Note: the PDK is modified. The flow below ran on IHP SG13G2 with a modified .lib file, in which the cells' delays, pin capacitances and power were randomly rescaled. The results are therefore not those of the original IHP SG13G2. The other PDK files (.lef, .gds, wire RC) are unchanged.

`src/rtl/vga_sync_decoder.sv`:
```
// vga_sync_decoder
//   Recovers line/frame timing from a free-running hsync/vsync pair, rebuilds
//   pixel coordinates and reports lock once the frame timing has been stable
//   for LOCK_FRAMES consecutive frames.
// Ports
//   clk, RSTN                 pixel clock, async active-low reset
//   hsync_in, vsync_in        active-low sync pulses, may be async to clk
//   pixel_x, pixel_y, active  decoded coordinates (combinational from counters)
//   h_total, hsync_width      last line period / hsync low time, in clocks
//   v_total                   last frame length, in lines
//   frame_start               one-cycle pulse per detected vsync falling edge
//   locked                    high while the tracker is in LOCKED
module vga_sync_decoder #(
  parameter int unsigned H_START     = 144,
  parameter int unsigned V_START     = 35,
  parameter int unsigned WIDTH       = 640,
  parameter int unsigned HEIGHT      = 480,
  parameter int unsigned LOCK_FRAMES = 2
) (
  input  logic       clk,
  input  logic       RSTN,
  input  logic       hsync_in,
  input  logic       vsync_in,
  output logic [9:0] pixel_x,
  output logic [9:0] pixel_y,
  output logic       active,
  output logic [9:0] h_total,
  output logic [9:0] hsync_width,
  output logic [9:0] v_total,
  output logic       frame_start,
  output logic       locked
);

  localparam int unsigned CW    = 10;
  localparam int unsigned MW    = 4;
  localparam int unsigned H_END = H_START + WIDTH;
  localparam int unsigned V_END = V_START + HEIGHT;
  localparam logic [CW-1:0] CNT_MAX = {CW{1'b1}};

  typedef enum logic [1:0] {
    IDLE    = 2'd0,
    ACQUIRE = 2'd1,
    LOCKED  = 2'd2
  } state_e;

  logic          hs_s1_q, hs_s1_d, hs_s2_q, hs_s2_d, hs_prev_q, hs_prev_d;
  logic          vs_s1_q, vs_s1_d, vs_s2_q, vs_s2_d, vs_prev_q, vs_prev_d;
  logic [CW-1:0] hcnt_q, hcnt_d, vcnt_q, vcnt_d, hw_cnt_q, hw_cnt_d;
  logic [CW-1:0] h_total_q, h_total_d, hsync_width_q, hsync_width_d;
  logic [CW-1:0] v_total_q, v_total_d;
  logic          frame_start_q, frame_start_d;
  logic          line_err_q, line_err_d;
  logic          first_q, first_d;
  logic          locked_q, locked_d;
  logic [MW-1:0] match_cnt_q, match_cnt_d;
  state_e        state_q, state_d;

  logic          hfall, hrise, vfall;
  logic [CW-1:0] h_period, v_period;
  logic [MW-1:0] match_inc;
  logic          h_bad, v_match, sync_lost, frame_good;
  logic          h_in, v_in;

  // Next-state logic for synchronizers, counters, measurements and tracker FSM
  always_comb begin
    hs_s1_d       = hsync_in;
    hs_s2_d       = hs_s1_q;
    hs_prev_d     = hs_s2_q;
    vs_s1_d       = vsync_in;
    vs_s2_d       = vs_s1_q;
    vs_prev_d     = vs_s2_q;
    hcnt_d        = hcnt_q;
    vcnt_d        = vcnt_q;
    hw_cnt_d      = hw_cnt_q;
    h_total_d     = h_total_q;
    hsync_width_d = hsync_width_q;
    v_total_d     = v_total_q;
    line_err_d    = line_err_q;
    match_cnt_d   = match_cnt_q;
    first_d       = first_q;
    state_d       = state_q;

    hfall = hs_prev_q & ~hs_s2_q;
    hrise = ~hs_prev_q & hs_s2_q;
    vfall = vs_prev_q & ~vs_s2_q;

    // Periods saturate so a resumed stream after sync loss never wraps to 0
    h_period  = (hcnt_q == CNT_MAX) ? CNT_MAX : hcnt_q + CW'(1);
    v_period  = (vcnt_q == CNT_MAX) ? CNT_MAX : vcnt_q + CW'(1);
    match_inc = match_cnt_q + MW'(1);
    h_bad     = hfall & (h_period != h_total_q);
    v_match   = (v_period == v_total_q);
    sync_lost = (hcnt_q == CNT_MAX) | (vcnt_q == CNT_MAX);

    // First ACQUIRE frame has only a partial v_total to compare against
    frame_good = ~line_err_q & ~h_bad & (first_q | v_match);

    // Horizontal counter and line period
    if (hfall) begin
      h_total_d = h_period;
      hcnt_d    = '0;
    end else if (hcnt_q != CNT_MAX) begin
      hcnt_d = hcnt_q + CW'(1);
    end

    // Vertical counter; vfall wins over a coincident hfall
    if (vfall) begin
      v_total_d = v_period;
      vcnt_d    = '0;
    end else if (hfall && (vcnt_q != CNT_MAX)) begin
      vcnt_d = vcnt_q + CW'(1);
    end

    // Hsync low-time measurement, latched on the rising edge
    if (hrise) begin
      hsync_width_d = hw_cnt_q;
      hw_cnt_d      = '0;
    end else if (!hs_s2_q && (hw_cnt_q != CNT_MAX)) begin
      hw_cnt_d = hw_cnt_q + CW'(1);
    end

    // Sticky per-frame line-period error
    if (vfall) begin
      line_err_d = 1'b0;
    end else if (h_bad) begin
      line_err_d = 1'b1;
    end

    unique case (state_q)
      IDLE: begin
        if (vfall) begin
          state_d     = ACQUIRE;
          match_cnt_d = '0;
          first_d     = 1'b1;
        end
      end
      ACQUIRE: begin
        if (vfall) begin
          first_d = 1'b0;
          if (frame_good) begin
            match_cnt_d = match_inc;
            if (match_inc == MW'(LOCK_FRAMES)) state_d = LOCKED;
          end else begin
            match_cnt_d = '0;
          end
        end
      end
      LOCKED: begin
        if (h_bad || (vfall && !v_match)) state_d = IDLE;
      end
      default: state_d = IDLE;
    endcase

    if (sync_lost) state_d = IDLE;

    frame_start_d = vfall;
    locked_d      = (state_d == LOCKED);
  end

  // State and datapath registers; sync flops reset to the idle-high level
  always_ff @(posedge clk or negedge RSTN) begin
    if (!RSTN) begin
      hs_s1_q       <= 1'b1;
      hs_s2_q       <= 1'b1;
      hs_prev_q     <= 1'b1;
      vs_s1_q       <= 1'b1;
      vs_s2_q       <= 1'b1;
      vs_prev_q     <= 1'b1;
      hcnt_q        <= '0;
      vcnt_q        <= '0;
      hw_cnt_q      <= '0;
      h_total_q     <= '0;
      hsync_width_q <= '0;
      v_total_q     <= '0;
      frame_start_q <= 1'b0;
      line_err_q    <= 1'b0;
      first_q       <= 1'b0;
      locked_q      <= 1'b0;
      match_cnt_q   <= '0;
      state_q       <= IDLE;
    end else begin
      hs_s1_q       <= hs_s1_d;
      hs_s2_q       <= hs_s2_d;
      hs_prev_q     <= hs_prev_d;
      vs_s1_q       <= vs_s1_d;
      vs_s2_q       <= vs_s2_d;
      vs_prev_q     <= vs_prev_d;
      hcnt_q        <= hcnt_d;
      vcnt_q        <= vcnt_d;
      hw_cnt_q      <= hw_cnt_d;
      h_total_q     <= h_total_d;
      hsync_width_q <= hsync_width_d;
      v_total_q     <= v_total_d;
      frame_start_q <= frame_start_d;
      line_err_q    <= line_err_d;
      first_q       <= first_d;
      locked_q      <= locked_d;
      match_cnt_q   <= match_cnt_d;
      state_q       <= state_d;
    end
  end

  // Coordinate decode from registered counters, gated by lock
  always_comb begin
    h_in    = (32'(hcnt_q) >= H_START) && (32'(hcnt_q) < H_END);
    v_in    = (32'(vcnt_q) >= V_START) && (32'(vcnt_q) < V_END);
    active  = locked_q & h_in & v_in;
    pixel_x = active ? (hcnt_q - CW'(H_START)) : '0;
    pixel_y = active ? (vcnt_q - CW'(V_START)) : '0;
  end

  assign h_total     = h_total_q;
  assign hsync_width = hsync_width_q;
  assign v_total     = v_total_q;
  assign frame_start = frame_start_q;
  assign locked      = locked_q;

endmodule
```
`config.mk`:
```
export PLATFORM = ihp-sg13g2
export DESIGN_NAME = vga_sync_decoder
export DESIGN_NICKNAME = d
export VERILOG_FILES = /design/src/rtl/vga_sync_decoder.sv
export SDC_FILE = /design/constraint.sdc
export NUM_CORES = 1
export LEC_CHECK = 0
export BUFFER_PORTS_ARGS = -buffer_cell sg13g2_buf_2
export CORE_MARGIN = 20
export CORE_UTILIZATION = 45
export DETAILED_ROUTE_END_ITERATION = 16
export LIB_FILES = /design/modified/sg13g2_stdcell_typ_1p20V_25C.lib
export MAX_ROUTING_LAYER = Metal4
export SKIP_CTS_REPAIR_TIMING = 1
export SYNTH_ARGS = -nofsm -noshare
export SYNTH_HDL_FRONTEND = slang
export SYNTH_SLANG_ARGS = --single-unit
```
`constraint.sdc`:
```
create_clock -name clk -period 1.97 [get_ports clk]
set_input_delay 0.2955 -clock clk [delete_from_list [all_inputs] [get_ports clk]]
set_output_delay 0.2955 -clock clk [all_outputs]
set_load 0.01 [all_outputs]
```
`ihp-sg13g2_excerpts/config.mk`:
```
# Excerpt of ihp-sg13g2/config.mk
# A value set with ?= is a default, which the design's own settings replace.
export DONT_USE_CELLS += \
sg13g2_lgcp_1 \
sg13g2_sighold \
sg13g2_slgcp_1 \
sg13g2_dfrbp_2
export IO_PLACER_V ?= Metal2
export IO_PLACER_H ?= Metal3
export CORE_MARGIN ?= 17.5
export PLACE_DENSITY ?= 0.65
export MIN_ROUTING_LAYER    ?= Metal2
export MAX_ROUTING_LAYER    ?= Metal5
```
`ihp-sg13g2_excerpts/tech.lef`:
```
# Excerpt of ihp-sg13g2/lef/sg13g2_tech.lef
LAYER Metal1
  TYPE ROUTING ;
  DIRECTION HORIZONTAL ;
  PITCH 0.42 ;
  WIDTH 0.16 ;
END Metal1
LAYER Metal2
  TYPE ROUTING ;
  DIRECTION VERTICAL ;
  PITCH 0.48 ;
  WIDTH 0.20 ;
END Metal2
LAYER Metal3
  TYPE ROUTING ;
  DIRECTION HORIZONTAL ;
  PITCH 0.42 ;
  WIDTH 0.20 ;
END Metal3
LAYER Metal4
  TYPE ROUTING ;
  DIRECTION VERTICAL ;
  PITCH 0.48 ;
  WIDTH 0.20 ;
END Metal4
LAYER Metal5
  TYPE ROUTING ;
  DIRECTION HORIZONTAL ;
  PITCH 0.42 ;
  WIDTH 0.20 ;
END Metal5
# Excerpt of ihp-sg13g2/lef/sg13g2_stdcell.lef
SITE CoreSite
  CLASS CORE ;
  SIZE 0.48 BY 3.78 ;
END CoreSite
```
`ihp-sg13g2_excerpts/setRC.tcl`:
```
# Excerpt of ihp-sg13g2/setRC.tcl
# Resistance in kohm and capacitance in pF, per um of wire. Final timing uses extracted values instead.
set_layer_rc -layer Metal2 -resistance 2.53519E-03 -capacitance 1.69121E-04
set_layer_rc -layer Metal3 -resistance 1.54329E-03 -capacitance 1.82832E-04
set_layer_rc -layer Metal4 -resistance 6.31424E-04 -capacitance 1.66454E-04
set_layer_rc -layer Metal5 -resistance 6.84051E-04 -capacitance 8.57431E-05
set_wire_rc -signal -resistance 2.07259E-03 -capacitance 1.73072E-04
set_wire_rc -clock -resistance 2.48603E-03 -capacitance 1.44812E-04
```
`ihp-sg13g2_excerpts/modified/cells.lib`:
```
/* Modified .lib (not the original IHP SG13G2 values) */
/* Excerpt of the modified library that the flow read. Cells: for some kinds of gate, the type with
   the most instances after synthesis of run 1. It also covers part of the worst setup path after
   layout of run 1. Delay tables are given for some arcs of that path, cut to the rows and columns
   near its slews and loads. Where several tables fit an arc's edges, the slowest sets its delay;
   tables that set no delay on this path are left out. Further tables are examples, with their first
   few index points only. Other cells, attributes and tables are omitted. */
/* /design/modified/sg13g2_stdcell_typ_1p20V_25C.lib (modified) */
library (sg13g2_stdcell_typ_1p20V_25C) {
  delay_model : table_lookup;
  capacitive_load_unit (1,pf);
  leakage_power_unit : "1pW";
  time_unit : "1ns";
  voltage_unit : "1V";
  nom_voltage : 1.2;
  power_lut_template (POWER_7x7ds1) {
    variable_1 : input_transition_time;
    variable_2 : total_output_net_capacitance;
  }
  lu_table_template (TIMING_DELAY_7x7ds1) {
    variable_1 : input_net_transition;
    variable_2 : total_output_net_capacitance;
  }
  power_lut_template (passive_POWER_7x1ds1) {
    variable_1 : input_transition_time;
  }
  cell (sg13g2_a21o_1) {
    area : 12.7008;
    pin (X) {
      direction : "output";
      function : "((A1*A2)+B1)";
      timing () {
        related_pin : "A1";
        timing_sense : positive_unate;
        timing_type : combinational;
        when : "!B1";
        cell_fall (TIMING_DELAY_7x7ds1) {
          index_1 ("0.0186, 0.0966, 0.174");
          index_2 ("0.001, 0.0234, 0.039");
          values ( \
            "0.0653422, 0.110526, 0.135879", \
            "0.0865589, 0.132223, 0.157702", \
            "0.100822, 0.147738, 0.17341" \
          );
        }
      }
    }
    pin (A1) {
      direction : "input";
      capacitance : 0.0033698;
    }
    pin (A2) {
      direction : "input";
      capacitance : 0.0034811;
    }
    pin (B1) {
      direction : "input";
      capacitance : 0.00326322;
    }
  }
  cell (sg13g2_a21oi_1) {
    area : 9.072;
    cell_leakage_power : 146.531;
    pin (Y) {
      direction : "output";
      function : "!((A1*A2)+B1)";
    }
    pin (A1) {
      direction : "input";
      capacitance : 0.00373726;
    }
    pin (A2) {
      direction : "input";
      capacitance : 0.00378137;
    }
    pin (B1) {
      direction : "input";
      capacitance : 0.00356908;
    }
  }
  cell (sg13g2_and2_1) {
    area : 9.072;
    cell_leakage_power : 253.202;
    pin (X) {
      direction : "output";
      function : "(A*B)";
      timing () {
        related_pin : "A";
        timing_sense : positive_unate;
        timing_type : combinational;
        cell_rise (TIMING_DELAY_7x7ds1) {
          index_1 ("0.0186, 0.0966");
          index_2 ("0.001, 0.0234");
          values ( \
            "0.0616567, 0.125626", \
            "0.0915931, 0.156468" \
          );
        }
      }
    }
    pin (A) {
      direction : "input";
      capacitance : 0.00269511;
    }
    pin (B) {
      direction : "input";
      capacitance : 0.00268829;
    }
  }
  cell (sg13g2_buf_1) {
    area : 7.2576;
    cell_leakage_power : 196.364;
    pin (X) {
      direction : "output";
      function : "A";
      timing () {
        related_pin : "A";
        timing_sense : positive_unate;
        timing_type : combinational;
        cell_fall (TIMING_DELAY_7x7ds1) {
          index_1 ("0.0186, 0.0966");
          index_2 ("0.001, 0.0234, 0.039");
          values ( \
            "0.0532253, 0.10897, 0.144202", \
            "0.0863361, 0.143557, 0.178856" \
          );
        }
      }
    }
    pin (A) {
      direction : "input";
      capacitance : 0.00226339;
    }
  }
  cell (sg13g2_dfrbpq_1) {
    area : 48.9888;
    cell_leakage_power : 847.457;
    pin (Q) {
      direction : "output";
      function : "IQ";
      timing () {
        related_pin : "CLK";
        timing_sense : non_unate;
        timing_type : rising_edge;
        cell_fall (TIMING_DELAY_7x7ds1) {
          index_1 ("0.0186, 0.0966, 0.174");
          index_2 ("0.001, 0.0234, 0.039");
          values ( \
            "0.157371, 0.2133, 0.248606", \
            "0.195732, 0.25179, 0.287235", \
            "0.221521, 0.277549, 0.312955" \
          );
        }
      }
    }
    pin (CLK) {
      direction : "input";
      capacitance : 0.00279738;
      internal_power () {
        rise_power (passive_POWER_7x1ds1) {
          index_1 ("0.0186, 0.0966");
          values ( \
            "0.0111573, 0.0107671" \
          );
        }
      }
    }
    pin (D) {
      direction : "input";
      capacitance : 0.00143382;
    }
    pin (RESET_B) {
      direction : "input";
      capacitance : 0.00513753;
    }
    ff (IQ,IQN) {
      clear : "RESET_B'";
      clocked_on : "CLK";
      next_state : "D";
    }
  }
  cell (sg13g2_inv_1) {
    area : 5.4432;
    cell_leakage_power : 139.237;
    pin (Y) {
      direction : "output";
      function : "!(A)";
      timing () {
        related_pin : "A";
        timing_sense : negative_unate;
        timing_type : combinational;
        cell_rise (TIMING_DELAY_7x7ds1) {
          index_1 ("0.0186, 0.0966");
          index_2 ("0.001, 0.0234, 0.039");
          values ( \
            "0.01748, 0.0721624, 0.108916", \
            "0.0338584, 0.108272, 0.146491" \
          );
        }
      }
    }
    pin (A) {
      direction : "input";
      capacitance : 0.0029248;
    }
  }
  cell (sg13g2_mux2_1) {
    area : 18.144;
    cell_leakage_power : 359.655;
    pin (X) {
      direction : "output";
      function : "(!S*A0)+(S*A1)";
      timing () {
        related_pin : "A0";
        timing_sense : positive_unate;
        timing_type : combinational;
        cell_rise (TIMING_DELAY_7x7ds1) {
          index_1 ("0.0186, 0.0966");
          index_2 ("0.001, 0.0234, 0.039");
          values ( \
            "0.0653205, 0.123709, 0.160411", \
            "0.0946831, 0.153347, 0.190128" \
          );
        }
      }
    }
    pin (A0) {
      direction : "input";
      capacitance : 0.00344788;
    }
    pin (A1) {
      direction : "input";
      capacitance : 0.00357692;
    }
    pin (S) {
      direction : "input";
      capacitance : 0.00626238;
    }
  }
  cell (sg13g2_nand2_1) {
    area : 7.2576;
    cell_leakage_power : 108.057;
    pin (Y) {
      direction : "output";
      function : "!(A*B)";
    }
    pin (A) {
      direction : "input";
      capacitance : 0.00366513;
    }
    pin (B) {
      direction : "input";
      capacitance : 0.00378221;
    }
  }
  cell (sg13g2_nand4_1) {
    area : 10.8864;
    pin (Y) {
      direction : "output";
      function : "!(A*B*C*D)";
      timing () {
        related_pin : "C";
        timing_sense : negative_unate;
        timing_type : combinational;
        cell_fall (TIMING_DELAY_7x7ds1) {
          index_1 ("0.0186, 0.0966, 0.174");
          index_2 ("0.001, 0.0234, 0.039");
          values ( \
            "0.0530571, 0.172266, 0.254346", \
            "0.0702428, 0.192358, 0.274717", \
            "0.0822512, 0.209824, 0.292648" \
          );
        }
      }
    }
    pin (A) {
      direction : "input";
      capacitance : 0.00364621;
    }
    pin (B) {
      direction : "input";
      capacitance : 0.00382313;
    }
    pin (C) {
      direction : "input";
      capacitance : 0.00384692;
    }
    pin (D) {
      direction : "input";
      capacitance : 0.00380916;
    }
  }
  cell (sg13g2_nor2_1) {
    area : 7.2576;
    cell_leakage_power : 169.993;
    pin (Y) {
      direction : "output";
      function : "!(A+B)";
      internal_power () {
        related_pin : "B";
        rise_power (POWER_7x7ds1) {
          index_1 ("0.0186, 0.0966, 0.174");
          index_2 ("0.001, 0.0234");
          values ( \
            "0.00268379, 0.00318576", \
            "0.00258356, 0.00288144", \
            "0.0027687, 0.00285486" \
          );
        }
      }
    }
    pin (A) {
      direction : "input";
      capacitance : 0.003588;
    }
    pin (B) {
      direction : "input";
      capacitance : 0.00344449;
    }
  }
  cell (sg13g2_nor2b_2) {
    area : 12.7008;
    pin (Y) {
      direction : "output";
      function : "!(A+!B_N)";
      timing () {
        related_pin : "B_N";
        timing_sense : positive_unate;
        timing_type : combinational;
        cell_rise (TIMING_DELAY_7x7ds1) {
          index_1 ("0.0186, 0.0966, 0.174");
          index_2 ("0.001, 0.0468, 0.078");
          values ( \
            "0.0549901, 0.149787, 0.212646", \
            "0.0816088, 0.176489, 0.239547", \
            "0.099281, 0.194716, 0.25775" \
          );
        }
      }
    }
    pin (A) {
      direction : "input";
      capacitance : 0.00669255;
    }
    pin (B_N) {
      direction : "input";
      capacitance : 0.00316295;
    }
  }
  cell (sg13g2_o21ai_1) {
    area : 9.072;
    cell_leakage_power : 145.636;
    pin (Y) {
      direction : "output";
      function : "!((A1+A2)*B1)";
      timing () {
        related_pin : "A1";
        timing_sense : negative_unate;
        timing_type : combinational;
        cell_rise (TIMING_DELAY_7x7ds1) {
          index_1 ("0.0186, 0.0966, 0.174");
          index_2 ("0.001, 0.0234");
          values ( \
            "0.0427786, 0.143121", \
            "0.0610229, 0.16386", \
            "0.0728858, 0.18161" \
          );
        }
      }
      internal_power () {
        related_pin : "B1";
        rise_power (POWER_7x7ds1) {
          index_1 ("0.0186, 0.0966");
          index_2 ("0.001, 0.0234, 0.039");
          values ( \
            "0.00210589, 0.0027445, 0.00273502", \
            "0.00191518, 0.002451, 0.00249946" \
          );
        }
      }
    }
    pin (A1) {
      direction : "input";
      capacitance : 0.00411329;
    }
    pin (A2) {
      direction : "input";
      capacitance : 0.00407553;
    }
    pin (B1) {
      direction : "input";
      capacitance : 0.00391575;
    }
  }
  cell (sg13g2_or4_1) {
    area : 14.5152;
    cell_leakage_power : 202.298;
    pin (X) {
      direction : "output";
      function : "(A+B+C+D)";
      timing () {
        related_pin : "A";
        timing_sense : positive_unate;
        timing_type : combinational;
        cell_rise (TIMING_DELAY_7x7ds1) {
          index_1 ("0.0186, 0.0966, 0.174");
          index_2 ("0.001, 0.0234, 0.039");
          values ( \
            "0.048636, 0.0987775, 0.130591", \
            "0.0796536, 0.129685, 0.161509", \
            "0.101087, 0.152008, 0.183716" \
          );
        }
      }
    }
    pin (A) {
      direction : "input";
      capacitance : 0.00256197;
    }
    pin (B) {
      direction : "input";
      capacitance : 0.00247218;
    }
    pin (C) {
      direction : "input";
      capacitance : 0.00243975;
    }
    pin (D) {
      direction : "input";
      capacitance : 0.00235847;
    }
  }
  cell (sg13g2_tielo) {
    area : 7.2576;
    cell_leakage_power : 59.5834;
    pin (L_LO) {
      direction : "output";
      function : "0";
    }
  }
  cell (sg13g2_xnor2_1) {
    area : 14.5152;
    cell_leakage_power : 346.685;
    pin (Y) {
      direction : "output";
      function : "!(A^B)";
      timing () {
        related_pin : "A";
        timing_sense : non_unate;
        timing_type : combinational;
        cell_rise (TIMING_DELAY_7x7ds1) {
          index_1 ("0.0186, 0.0966, 0.174");
          index_2 ("0.001, 0.0234");
          values ( \
            "0.0516763, 0.177094", \
            "0.0778409, 0.207654", \
            "0.0940948, 0.234049" \
          );
        }
      }
    }
    pin (A) {
      direction : "input";
      capacitance : 0.00736454;
    }
    pin (B) {
      direction : "input";
      capacitance : 0.00666569;
    }
  }
}
```
Results with the modified .lib:
* Yosys cells after proc, flatten, opt, wreduce, memory -nomap -nowiden
Cells that the tools add are included.
Storage, ports and cells: register bits after elaboration 76, bits in latches 0, bits in writable memories 0, memory bits (read-only) 0, output and inout port bits 53, memories 0
Operators by class: add/subtract/negate cells 6, multiply operators 0, divide/modulo/power cells 0, order comparisons 4, equal/unequal tests 13, shifts and indexed selects 0, mux-type cells 26, bitwise gates (word level) 15, reductions and logical operators 15
Operators with widths (number):
- 2-to-1 mux 10 bit | 10
- adder 10 x 1 -> 10 bit, second input constant | 3
- != test 10 bit, second input constant | 3
- == test 10 bit, second input constant | 2
- < comparator 10 bit, second input constant | 2
- 2-to-1 mux 2 bit | 6
- 2-to-1 mux 4 bit | 3
- == test 10 bit | 1
- greater-or-equal comparator 10 x 6 -> 1 bit, second input constant | 1
- greater-or-equal comparator 10 x 8 -> 1 bit, second input constant | 1
- != test 10 bit | 1
- nonzero test 2 bit | 5
- subtractor 10 x 6 -> 10 bit, second input constant | 1
- subtractor 10 x 8 -> 10 bit, second input constant | 1
- AND 1 bit | 8
- case mux 4 bit (2 select lines) | 1
- case mux 2 bit (3 select lines) | 1
- logical AND 1 bit | 5
- inverter 1 bit | 5
- adder 4 x 1 -> 4 bit, second input constant | 1
- == test 2 bit, second input constant | 2
- == test 4 x 2 -> 1 bit, second input constant | 1
- 2-to-1 mux 1 bit | 4
- != test 2 bit, second input constant | 2
- other kinds (7) | 9

* Longest topological paths before layout
Gate-level depths: netlist of run 1.
word-level depth 12, depth in mapped cells 12

* Least setup slack after synthesis of run 1
Ideal clock, no wire load.
path type reg2reg, start reg hcnt_q[5], end reg state_q[0], library setup time 119 ps, arrival time 1328 ps, slack 523 ps, stages on the path, launching flop included 12, period minus slack after synthesis 1447 ps, cell sequence dfrbpq_1 > buf_16 > and4_1 > buf_8 > and3_2 > mux2_2 > a221oi_1 > or4_1 > o21ai_1 > buf_8 > and4_1 > nor3_1
Between the ends: word-level cells in the longest chain between the ends 11, elaborated cells between the ends (all ways) 15, classes of those cells add/sub (1); eq/ne (2); mux (6); bitwise (5); reduce/logical (1)
Ends and longest elaborated chain:
- from (decl) | RTL line 48 | logic [CW-1:0] hcnt_q, hcnt_d, vcnt_q, vcnt_d, hw_cnt_q, hw_cnt_d;
- from (signal assigned) | RTL line 188 | hcnt_q <= hcnt_d;
- adder 10 x 1 -> 10 bit / == test 10 bit (equally long branches) | RTL line 88, 93
- 2-to-1 mux 10 bit | RTL line 88 | h_period = (hcnt_q == CNT_MAX) ? CNT_MAX : hcnt_q + CW'(1);
- != test 10 bit | RTL line 91 | h_bad = hfall & (h_period != h_total_q);
- AND 1 bit | RTL line 91
- inverter 1 bit | RTL line 96 | frame_good = ~line_err_q & ~h_bad & (first_q | v_match);
- AND 1 bit (2 in series) | RTL line 96
- 2-to-1 mux 2 bit | RTL line 140 | if (frame_good) begin
- 2-to-1 mux 2 bit | RTL line 138 | if (vfall) begin
- case mux 2 bit (3 select lines) | RTL line 129 | unique case (state_q)
- 2-to-1 mux 2 bit (*) | RTL line 154 | if (sync_lost) state_d = IDLE;
- net state_d[0] | RTL line 56 | state_e state_q, state_d;
- to (signal assigned) | RTL line 199 | state_q <= state_d;
- to (decl) | RTL line 56
The timed path passes the listed nets; every way through them passes the cells marked *. A chain may end at the register's enable or synchronous reset.

* Worst setup path in the final report of run 1
start reg vcnt_q[3], end out pixel_x[7]
Between the ends: word-level cells in the longest chain between the ends 4, elaborated cells between the ends (all ways) 5, classes of those cells order compare (2); mux (1); bitwise (1); reduce/logical (1)
Ends and longest elaborated chain:
- from (decl) | RTL line 48
- from (signal assigned) | RTL line 189 | vcnt_q <= vcnt_d;
- greater-or-equal comparator 10 x 6 -> 1 bit / < comparator 10 bit (equally long branches) | RTL line 206 | v_in = (32'(vcnt_q) >= V_START) && (32'(vcnt_q) < V_END);
- logical AND 1 bit (*) | RTL line 206
- AND 1 bit (*) | RTL line 207 | active = locked_q & h_in & v_in;
- 2-to-1 mux 10 bit (*) | RTL line 208 | pixel_x = active ? (hcnt_q - CW'(H_START)) : '0;
- to (decl) | RTL line 24 | output logic [9:0] pixel_x,
Mark *: on every way between the ends. The rest lies on a longest branch, timed or not.

* The excerpt's cells in the synthesized netlist of run 1
Cells by type:
- dfrbpq_1 | number 75, total area 3674.2 µm²
- nor2_1 | number 60, total area 435.5 µm²
- o21ai_1 | number 44, total area 399.2 µm²
- nand2_1 | number 41, total area 297.6 µm²
- inv_1 | number 30, total area 163.3 µm²
- a21oi_1 | number 26, total area 235.9 µm²
- buf_1 | number 24, total area 174.2 µm²
- nand4_1 | number 21, total area 228.6 µm²
- and2_1 | number 21, total area 190.5 µm²
- xnor2_1 | number 19, total area 275.8 µm²
- a21o_1 | number 13, total area 165.1 µm²
- mux2_1 | number 11, total area 199.6 µm²
- or4_1 | number 3, total area 43.5 µm²
- tielo | number 1, total area 7.3 µm²
- other types (22) | number 151, total area 1901.3 µm²
- total | number 540, total area 8391.4 µm²

* Cell delays on the worst setup path of the routed design of run 1
Loads are pin plus wire capacitance. Wire resistance can move a delay away from a plain table lookup.
Launch: path type reg2out, launch clock arrival 0.3309 ns
Arcs:
- dfrbpq_1 | timing arc CLK to Q, edge in and out rise to fall, input wire delay 0.0000 ns, input transition 0.0343 ns, load 0.0326 pF, cell delay 0.2417 ns, output arrival 0.5726 ns
- buf_2 | timing arc A to X, edge in and out fall to fall, input wire delay 0.0002 ns, input transition 0.1075 ns, load 0.0278 pF, cell delay 0.1388 ns, output arrival 0.7116 ns
- nor2b_1 | timing arc A to Y, edge in and out fall to rise, input wire delay 0.0002 ns, input transition 0.0564 ns, load 0.0135 pF, cell delay 0.0867 ns, output arrival 0.7984 ns
- nor2b_2 | timing arc B_N to Y, edge in and out rise to rise, input wire delay 0.0001 ns, input transition 0.0907 ns, load 0.0262 pF, cell delay 0.1315 ns, output arrival 0.9300 ns
- nand4_1 | timing arc C to Y, edge in and out rise to fall, input wire delay 0.0005 ns, input transition 0.0944 ns, load 0.0050 pF, cell delay 0.0915 ns, output arrival 1.0220 ns
- a21o_1 | timing arc A1 to X, edge in and out fall to fall, input wire delay 0.0000 ns, input transition 0.0713 ns, load 0.0094 pF, cell delay 0.0967 ns, output arrival 1.1187 ns
- nand2b_2 | timing arc A_N to Y, edge in and out fall to fall, input wire delay 0.0001 ns, input transition 0.0318 ns, load 0.0351 pF, cell delay 0.1124 ns, output arrival 1.2312 ns
- buf_1 | timing arc A to X, edge in and out fall to fall, input wire delay 0.0002 ns, input transition 0.0772 ns, load 0.0223 pF, cell delay 0.1320 ns, output arrival 1.3634 ns
- nor3_1 | timing arc C to Y, edge in and out fall to rise, input wire delay 0.0001 ns, input transition 0.0782 ns, load 0.0059 pF, cell delay 0.0832 ns, output arrival 1.4467 ns
- buf_2 | timing arc A to X, edge in and out rise to rise, input wire delay 0.0001 ns, input transition 0.0814 ns, load 0.0136 pF, cell delay 0.1068 ns, output arrival 1.5535 ns
At the end point: arrival time 1.5538 ns, data required time 1.6745 ns, slack 0.1207 ns

Results with the modified .lib:
==> metrics, run 1 <==
status=finished, violations left; violated checks=max-fanout violations; PwrDens=462 mW/mm2; Setup WS pre-CTS=0.263 ns; final hold viol count=0; final instance area=0.00898 mm2; Max Freq=0.541 GHz; IO Count=57; IO Port Bufs=55; vias in the first global route=3917; syn_area_per_cell=15.5 um2; share of cells above drive strength 1=13.4%; Clock Latency Late Sink=0.34 ns; Slew Viols, Final=0; tap cells=0; CP Launch Type=register; Flop pwr share=57.4%; Net Sw Frac=21.0%; XOR/XNOR Fraction of Synth Area=5.88%; Final Util=49.8%; Int Pwr=3.28 mW; Horiz. Die Dim=177 um; TritonCTS clock tree=built; RR Startpoint=hcnt_q[0]; Num CTS Buffers=17; GR Util All Layers=9.27%; Syn Inst Count=540; Combinational Power Share=15.5%; DRT Pass-1 Iters=4; DRT Metal2 WL=7920 um; GRT Residual Overflow=0; antenna cells=0; die height=177 um; filler instances=1060; worst-margin pin slew=0.325 ns; most common cell after layout, fill and taps aside=dfrbpq_1; mux cell area share after synthesis=2.85%; Tmin final=1.85 ns; DR WL Metal3=7040 um; Data required, critical path=1.67 ns; pin count of the biggest net entering global routing=17; first-pass GRT wire length=24200 um; part of the power in the clock network=27.1%; Hold Slack=0.0663 ns; Hold Crit Start=hsync_in; Starting Density=46.5%; Hold Crit Class=input pin to register; Syn Nets=544; area leader, netlist=dfrbpq_1; Placed Area=0.00855 mm2; maximum VDD drop=6.06 mV; Final WS setup=0.121 ns; leak pwr=695 nW; WL final=15200 um; initial DRC count=207; DR vias/cell=6.29; row cnt=35; crit path kind=register to output pin; Final Non-Filler Cells=612; drt wl/cell=24.8 um; max_slew headroom=87.0%; maxcap violations=0; clk root buf=buf_4; initial antenna violation count=0; post-synth cell types=36; Post-route DRC=0; Synth top area share=43.8%; H-Tree Depth=4; CP endpoint kind=output pin; overall power=4.15 mW; crit path max fanout=7; FF/Latch Area=0.00368 mm2; Die ar.=0.0312 mm2; Final setup viols=0; #FFs+latches synth=75; DR WL Metal4=233 um; largest family of logic cells by synthesized area=simple AND/OR/NAND/NOR gates; unrepaired setup endpoints after global routing=no; setup TNS=0 ns; nets=613; post-synthesis simple-gate area fraction=26.3%; area of the multi-input gates=0.00388 mm2; area delta synth->final=6.98%; Crit. Startpoint=vcnt_q[3]; Top Layer Used=Metal4; Final ANT Viol Nets=0; net load switching power=872 uW; Synth Cell Area=0.00839 mm2; post-synthesis compound-gate area fraction=11.1%; worst-case clock buffer depth=2; Tcrit/Tclk final=93.9%; placed insts=590; Final HPWL DP=11800 um; Vias=3851; TritonCTS Sinks=75; GPL Wtd Cong=0.623; clk_skew=0.00888 ns; CTS clock-pin slew for the worst setup and hold paths=0.03 ns; register area share after synthesis=43.8%; Yosys warning count=1; most frequent cells in the layout=74 x dfrbpq_1, 60 x nor2_1, 56 x buf_2; critical path arrival=1.55 ns; max-fanout violation count=1; Synth area leaders=dfrbpq_1 44%, nor2_1 5.2%, o21ai_1 4.8%, nand2_1 3.5%, buf_8 3.4%; Core ar.=0.0180 mm2
==> state kept, by name, summed over array words and instances (netlist names), 4 cells and up <==
signal	count
h_total	10
hw_cnt_q	10
hcnt_q	10
v_total	10
vcnt_q	10
hsync_width	10
match_cnt_q	4
==> cell type report <==
class,instances,share of cell area (%)
multi-input cells,383,43.2
flip-flops and latches,75,40.9
repair buffers,101,9.30
clock buffers,17,4.37
inverters,30,1.82
clock inverters,5,0.303
tie cells,1,0.0808
==> final timing paths <==
path / to / slack (ns) / depth (start not counted)
max: pixel_x[7] / 0.12 / 9
min: hs_s1_q / 0.07 / 2
max reg2reg: state_q[0] / 0.21 / 9
min reg2reg: hs_prev_d / 0.20 / 0
max in group asynchronous: v_total[6] / 1.25 / 3
min in group asynchronous: hsync_width[6] / 0.35 / 2
==> Yosys cell counts (all sizes together) <==
cell type	instances
dfrbpq	75
nor2	61
buf	51
o21ai	44
nand2	41
inv	30
nand3	27
a21oi	26
and2	21
nand4	21
xnor2	19
xor2	15
a21o	13
mux2	13
nor2b	13
and3	12
nor3	11
nand2b	9
a221oi	6
and4	6
nand3b	6
nor4	5
a22oi	4
or2	4
or3	3
or4	3
tielo	1
==> metal layers <==
metal,up-vias,global-route usage [%]
Metal5,-,-
Metal4,0,0
Metal3,60,11.0
Metal2,1771,16.3
Metal1,2020,-
==> worst max-delay path: stages (launching register included) <==
cell	delay, ns
dfrbpq_1	0.24
buf_2	0.14
nor2b_1	0.09
nor2b_2	0.13
nand4_1	0.09
a21o_1	0.10
nand2b_2	0.11
buf_1	0.13
nor3_1	0.08
buf_2	0.11
==> power groups by stage <==
stage	clock (mW)	sequential (mW)	combinational, mW
floorplan	0	2.38	0.552
global placement	0	2.40	0.627
detailed placement	0	2.40	0.636
CTS	1.15	2.38	0.640
global route	1.20	2.40	0.703
finish	1.13	2.38	0.642
==> kinds of logic (layout without fill, tap and decap cells) <==
group,count (synthesis),count (layout)
buffers and inverters,81,153
other,1,1
XOR/XNOR,34,34
AO/OA/AOI/OAI,93,93
AND/OR/NAND/NOR,243,243
flip-flops,75,75
multiplexers,13,13
Power figures use the tool's default switching activity.
==> inputs of run 2 (changes only) <==
Settings changed: PLACE_DENSITY_LB_ADDON set to 0.3.
Results with the modified .lib:
==> metrics, run 2 (same netlist as run 1, synthesis figures left out) <==
share of cells above drive strength 1=13.4% (+0.022 points); Critical Path, Cell by Cell=buf_1 > nor2b_1 > nor2b_2 > nand4_1 > a21o_1 > nand2b_1 > buf_2 > nor2_1 > buf_2; final hold viol count=0 (unchanged); largest delay contributor family on the critical path=simple AND/OR/NAND/NOR gates; Slew Viols, Final=0 (unchanged); maximum VDD drop=6.61 mV (+9.1%); worst-case clock buffer depth=2 (unchanged); DR vias/cell=6.45 (+2.6%); WL final=15200 um (-0.15%); antenna cells=0 (unchanged); most used cell along the critical path=buf_2; nets=612 (-0.16%); Hold Crit Start=hsync_in; DR WL Metal3=6770 um (-3.8%); GRT Residual Overflow=0 (unchanged); initial antenna violation count=0 (unchanged); CP bufs+invs=3 (unchanged); CTS clock-pin slew for the worst setup and hold paths=0.03 ns (about the same); most frequent cells in the layout=75 x dfrbpq_1, 60 x nor2_1, 58 x buf_2; tap cells=0 (unchanged); Tcrit/Tclk final=94.2% (+0.36 points); Hold Crit Class=input pin to register; RR Startpoint=hcnt_q[0]; DR WL Metal4=525 um (+130%); Worst path max stage delay=0.27 ns (+0.03 ns); area delta synth->final=6.85%; hold path cells=2 (unchanged); critical path arrival=1.56 ns (about the same); most common cell after layout, fill and taps aside=dfrbpq_1; worst-margin pin slew=0.288 ns (-0.0369 ns); crit path kind=register to output pin; Die ar.=0.0312 mm2 (unchanged); Crit. Startpoint=vcnt_q[3]; max-fanout violation count=1 (unchanged); Data required, critical path=1.67 ns (about the same); worst reg2reg setup slack=0.23 ns (+0.02 ns); PwrDens=460 mW/mm2 (-0.44%); Hold Slack=0.0581 ns (-0.00816 ns); Starting Density=46.5% (unchanged); Worst Hold End=hs_s1_q; Clock Latency Late Sink=0.34 ns (about the same); Final ANT Viol Nets=0 (unchanged); Vias=3943 (+2.4%); TritonCTS clock tree=built; GPL Wtd Cong=0.632 (+1.5%); Post-route DRC=0 (unchanged); clk_skew=0.00865 ns (-0.000236 ns); maxcap violations=0 (unchanged); initial DRC count=166 (-20%); DRT Metal2 WL=7870 um (-0.57%); H-Tree Depth=4 (unchanged); die height=177 um (unchanged); leak pwr=700 nW (+0.67%); pin count of the biggest net entering global routing=17 (unchanged); Tmin final=1.86 ns (+0.00716 ns); violated checks=max-fanout violations; status=finished, violations left; GR Util All Layers=9.33% (+0.066 points); Core ar.=0.0180 mm2 (unchanged); drt wl/cell=24.8 um (about the same); DRT Pass-1 Iters=4 (unchanged); max_slew headroom=88.5% (+1.5 points); R2R cell count=9 (unchanged); clk root buf=buf_4; IO Count=57 (unchanged); vias in the first global route=3799 (-3.0%); reg2reg end=state_q[0]; Final setup viols=0 (unchanged); Setup WS pre-CTS=0.271 ns (+0.00768 ns); TritonCTS Sinks=75 (unchanged); Num CTS Buffers=17 (unchanged); IO Port Bufs=55 (unchanged); Final WS setup=0.114 ns (-0.00716 ns); CP Launch Type=register; Final HPWL DP=11800 um (about the same); crit path max fanout=7 (unchanged); Horiz. Die Dim=177 um (unchanged); Max Freq=0.539 GHz (-0.39%); first-pass GRT wire length=24200 um (-0.15%); row cnt=35 (unchanged); filler instances=1051 (-0.85%); CP endpoint kind=output pin; Slowest-stage cell, CP=dfrbpq_1
[run 2: stage by stage]
stage	instance area (um2)	cells	utilization (%)	setup TNS [ns]	total power, mW
after global routing	8970	611	49.7	-0.0185	4.29
after detailed placement	8540	589	47.4	0	3.04
after CTS	8960	611	49.7	0	4.15
final	8970	611	49.7	0	4.13
after floorplan	8390	540	-	0	2.93
after global placement	8540	589	47.4	0	3.03
[run 2: cell type report]
class	count	area (um2)	area share, %
clock buffer	17	392	4.37
clock inverter	5	27.2	0.304
inverter	30	163	1.82
multi-input combinational	383	3870	43.2
sequential	75	3670	41.0
tie	1	7.26	0.0809
timing repair buffer	100	831	9.27
[run 2: routing by layer]
metal	GRT usage, %	up-vias	share of wire (%)
Metal5	-	-	0
Metal3	10.7	117	45
Metal2	16.8	1803	52
Metal4	0	0	3.5
Metal1	-	2023	-
[run 2: worst max path at each step]
stage            endpoint  slack (ns)  cells after the start
2_1_floorplan  state_q[0]        0.52                     11
3_3_place_gp   state_q[0]        0.33                      9
3_5_place_dp   state_q[0]        0.27                      9
4_1_cts        pixel_x[5]        0.02                      9
5_1_grt        pixel_x[7]       -0.01                      9
6_report       pixel_x[5]        0.11                      9
[run 2: where the power goes]
group | internal (mW) | switching, mW
Sequential | 2.27 | 0.105
Combinational | 0.304 | 0.333
Clock | 0.698 | 0.410
[run 2: worst reg2reg max path, stage by stage (launching register included)]
cell and delay (ns):
dfrbpq_1 0.28, and3_1 0.25, buf_1 0.20, and2_1 0.17, a21o_1 0.07, a21oi_1 0.04, or4_1 0.15, o21ai_1 0.24
and4_1 0.21, nor3_1 0.03
==> inputs of run 3 (changes only) <==
Settings changed: CELL_PAD_IN_SITES_DETAIL_PLACEMENT set to 1, CELL_PAD_IN_SITES_GLOBAL_PLACEMENT set to 1, GPL_TIMING_DRIVEN set to 1.
Results with the modified .lib:
==> metrics, run 3 (same netlist as run 1, synthesis figures left out) <==
status=finished, violations left; violated checks=max-fanout violations; nets=612 (unchanged); share of cells above drive strength 1=13.7% (+0.33 points); final hold viol count=0 (unchanged); FF/Latch Area=0.00368 mm2 (about the same); Clock Latency Late Sink=0.35 ns (about the same); most frequent cells in the layout=73 x dfrbpq_1, 60 x nor2_1, 55 x buf_2; critical path arrival=1.52 ns (-0.04 ns); crit path max fanout=8 (+1); clk_skew=0.0111 ns (+0.00242 ns); Die ar.=0.0312 mm2 (unchanged); worst-margin pin slew=0.324 ns (+0.0365 ns); Final Util=49.8% (+0.091 points); PwrDens=465 mW/mm2 (+0.97%); antenna cells=0 (unchanged); drt wl/cell=28.2 um (+13%); leak pwr=629 nW (-10%); Setup WS pre-CTS=0.283 ns (+0.0122 ns); Critical Path, Cell by Cell=a21oi_2 > nor2b_1 > nor2b_2 > nand4_1 > a21o_1 > nand2b_2 > buf_4 > buf_1 > nor2_1 > buf_2; maxcap violations=0 (unchanged); row cnt=35 (unchanged); Crit. Startpoint=vcnt_q[2]; IO Port Bufs=55 (unchanged); die height=177 um (unchanged); Hold Slack=0.0534 ns (-0.00474 ns); most common cell after layout, fill and taps aside=dfrbpq_1; RR Startpoint=vcnt_q[1]; Vias=3887 (-1.4%); vias in the first global route=4146 (+9.1%); Core ar.=0.0180 mm2 (unchanged); first-pass GRT wire length=27500 um (+14%); Tcrit/Tclk final=92.3% (-1.9 points); CP endpoint kind=output pin; clk root buf=buf_4; Final setup viols=0 (unchanged); crit path kind=register to output pin; Post-route DRC=0 (unchanged); area of the multi-input gates=0.00388 mm2 (+0.28%); Data required, critical path=1.67 ns (about the same); initial DRC count=171 (+3.0%); TritonCTS Sinks=75 (unchanged); final instance area=0.00898 mm2 (+0.18%); CP bufs+invs=3 (unchanged); Num CTS Buffers=17 (unchanged); DR vias/cell=6.36 (-1.4%); Placed Area=0.00854 mm2 (unchanged); WL final=17200 um (+13%); unrepaired setup endpoints after global routing=no; Starting Density=46.5% (unchanged); Hold Crit Start=vsync_in; initial antenna violation count=0 (unchanged); DRT Pass-1 Iters=4 (unchanged); largest delay contributor family on the critical path=simple AND/OR/NAND/NOR gates; Worst path max stage delay=0.24 ns (-0.03 ns); Tmin final=1.82 ns (-0.0378 ns); filler instances=1280 (+22%); Slowest-stage cell, CP=dfrbpq_2; setup TNS=0 ns (unchanged); worst-case clock buffer depth=2 (unchanged); CP Launch Type=register; TritonCTS clock tree=built; Max Freq=0.550 GHz (+2.1%); max-fanout violation count=1 (unchanged); GRT Residual Overflow=0 (unchanged); Final WS setup=0.151 ns (+0.0378 ns); tap cells=0 (unchanged); IO Count=57 (unchanged); Horiz. Die Dim=177 um (unchanged); GR Util All Layers=10.6% (+1.3 points); GPL Wtd Cong=0.632 (about the same); maximum VDD drop=10.5 mV (+58%); max_slew headroom=87.1% (-1.5 points); Slew Viols, Final=0 (unchanged); Final HPWL DP=13200 um (+12%); area delta synth->final=7.05%; pin count of the biggest net entering global routing=17 (unchanged); CTS clock-pin slew for the worst setup and hold paths=0.03 ns (about the same); Hold Crit Class=input pin to register; H-Tree Depth=4 (unchanged); Final ANT Viol Nets=0 (unchanged)
-- run 3: cell count changes in the layout (fill, tap and decap cells not counted) --
cell,change
dfrbpq_2,+2
buf_1,+2
buf_2,-3
buf_4,+1
nand2b_1,-1
a21oi_1,-1
dfrbpq_1,-2
nand2b_2,+1
a21oi_2,+1
-- run 3: worst register-to-register path: stages (launching register included) --
cell      delay, ns
dfrbpq_1       0.21
buf_1          0.19
nand3_1        0.23
nor3_2         0.23
xor2_1         0.16
a221oi_1       0.13
o21ai_1        0.22
and4_1         0.20
nor3_1         0.03
-- run 3: metal layers --
metal	track usage [%]	routed length, um	part of all wire, %
Metal2	19.5	9530	55
Metal5	-	0	0
Metal4	0	129	0.75
Metal3	12.0	7540	44
-- run 3: cell type report --
| type | count | area share, % |
|---|---|---|
| clock buffer | 17 | 4.36 |
| clock inverter | 5 | 0.303 |
| inverter | 30 | 1.82 |
| multi-input combinational | 383 | 43.2 |
| sequential | 75 | 40.9 |
| tie | 1 | 0.0808 |
| timing repair buffer | 100 | 9.27 |
-- run 3: final timing paths --
kind                                to  cells past startpoint  slack (ns)
min in group asynchronous  hw_cnt_q[5]                      1        0.20
setup / recovery            pixel_x[4]                     10        0.15
max in group asynchronous   v_total[4]                      3        1.19
setup reg to reg            state_q[0]                      8        0.24
hold / removal                 vs_s1_q                      2        0.05
hold reg to reg              hs_prev_d                      0        0.20
-- run 3: through the flow --
step                      total power, mW  cells
after floorplan                      2.93    540
after global placement               3.03    589
after detailed placement             3.06    589
after CTS                            4.20    611
after global routing                 4.34    611
final                                4.17    611
-- run 3: power by group --
| group | total [mW] | internal (mW) | switching (mW) |
|---|---|---|---|
| clock | 1.13 | 0.699 | 0.434 |
| combinational | 0.650 | 0.306 | 0.344 |
| sequential | 2.39 | 2.28 | 0.115 |
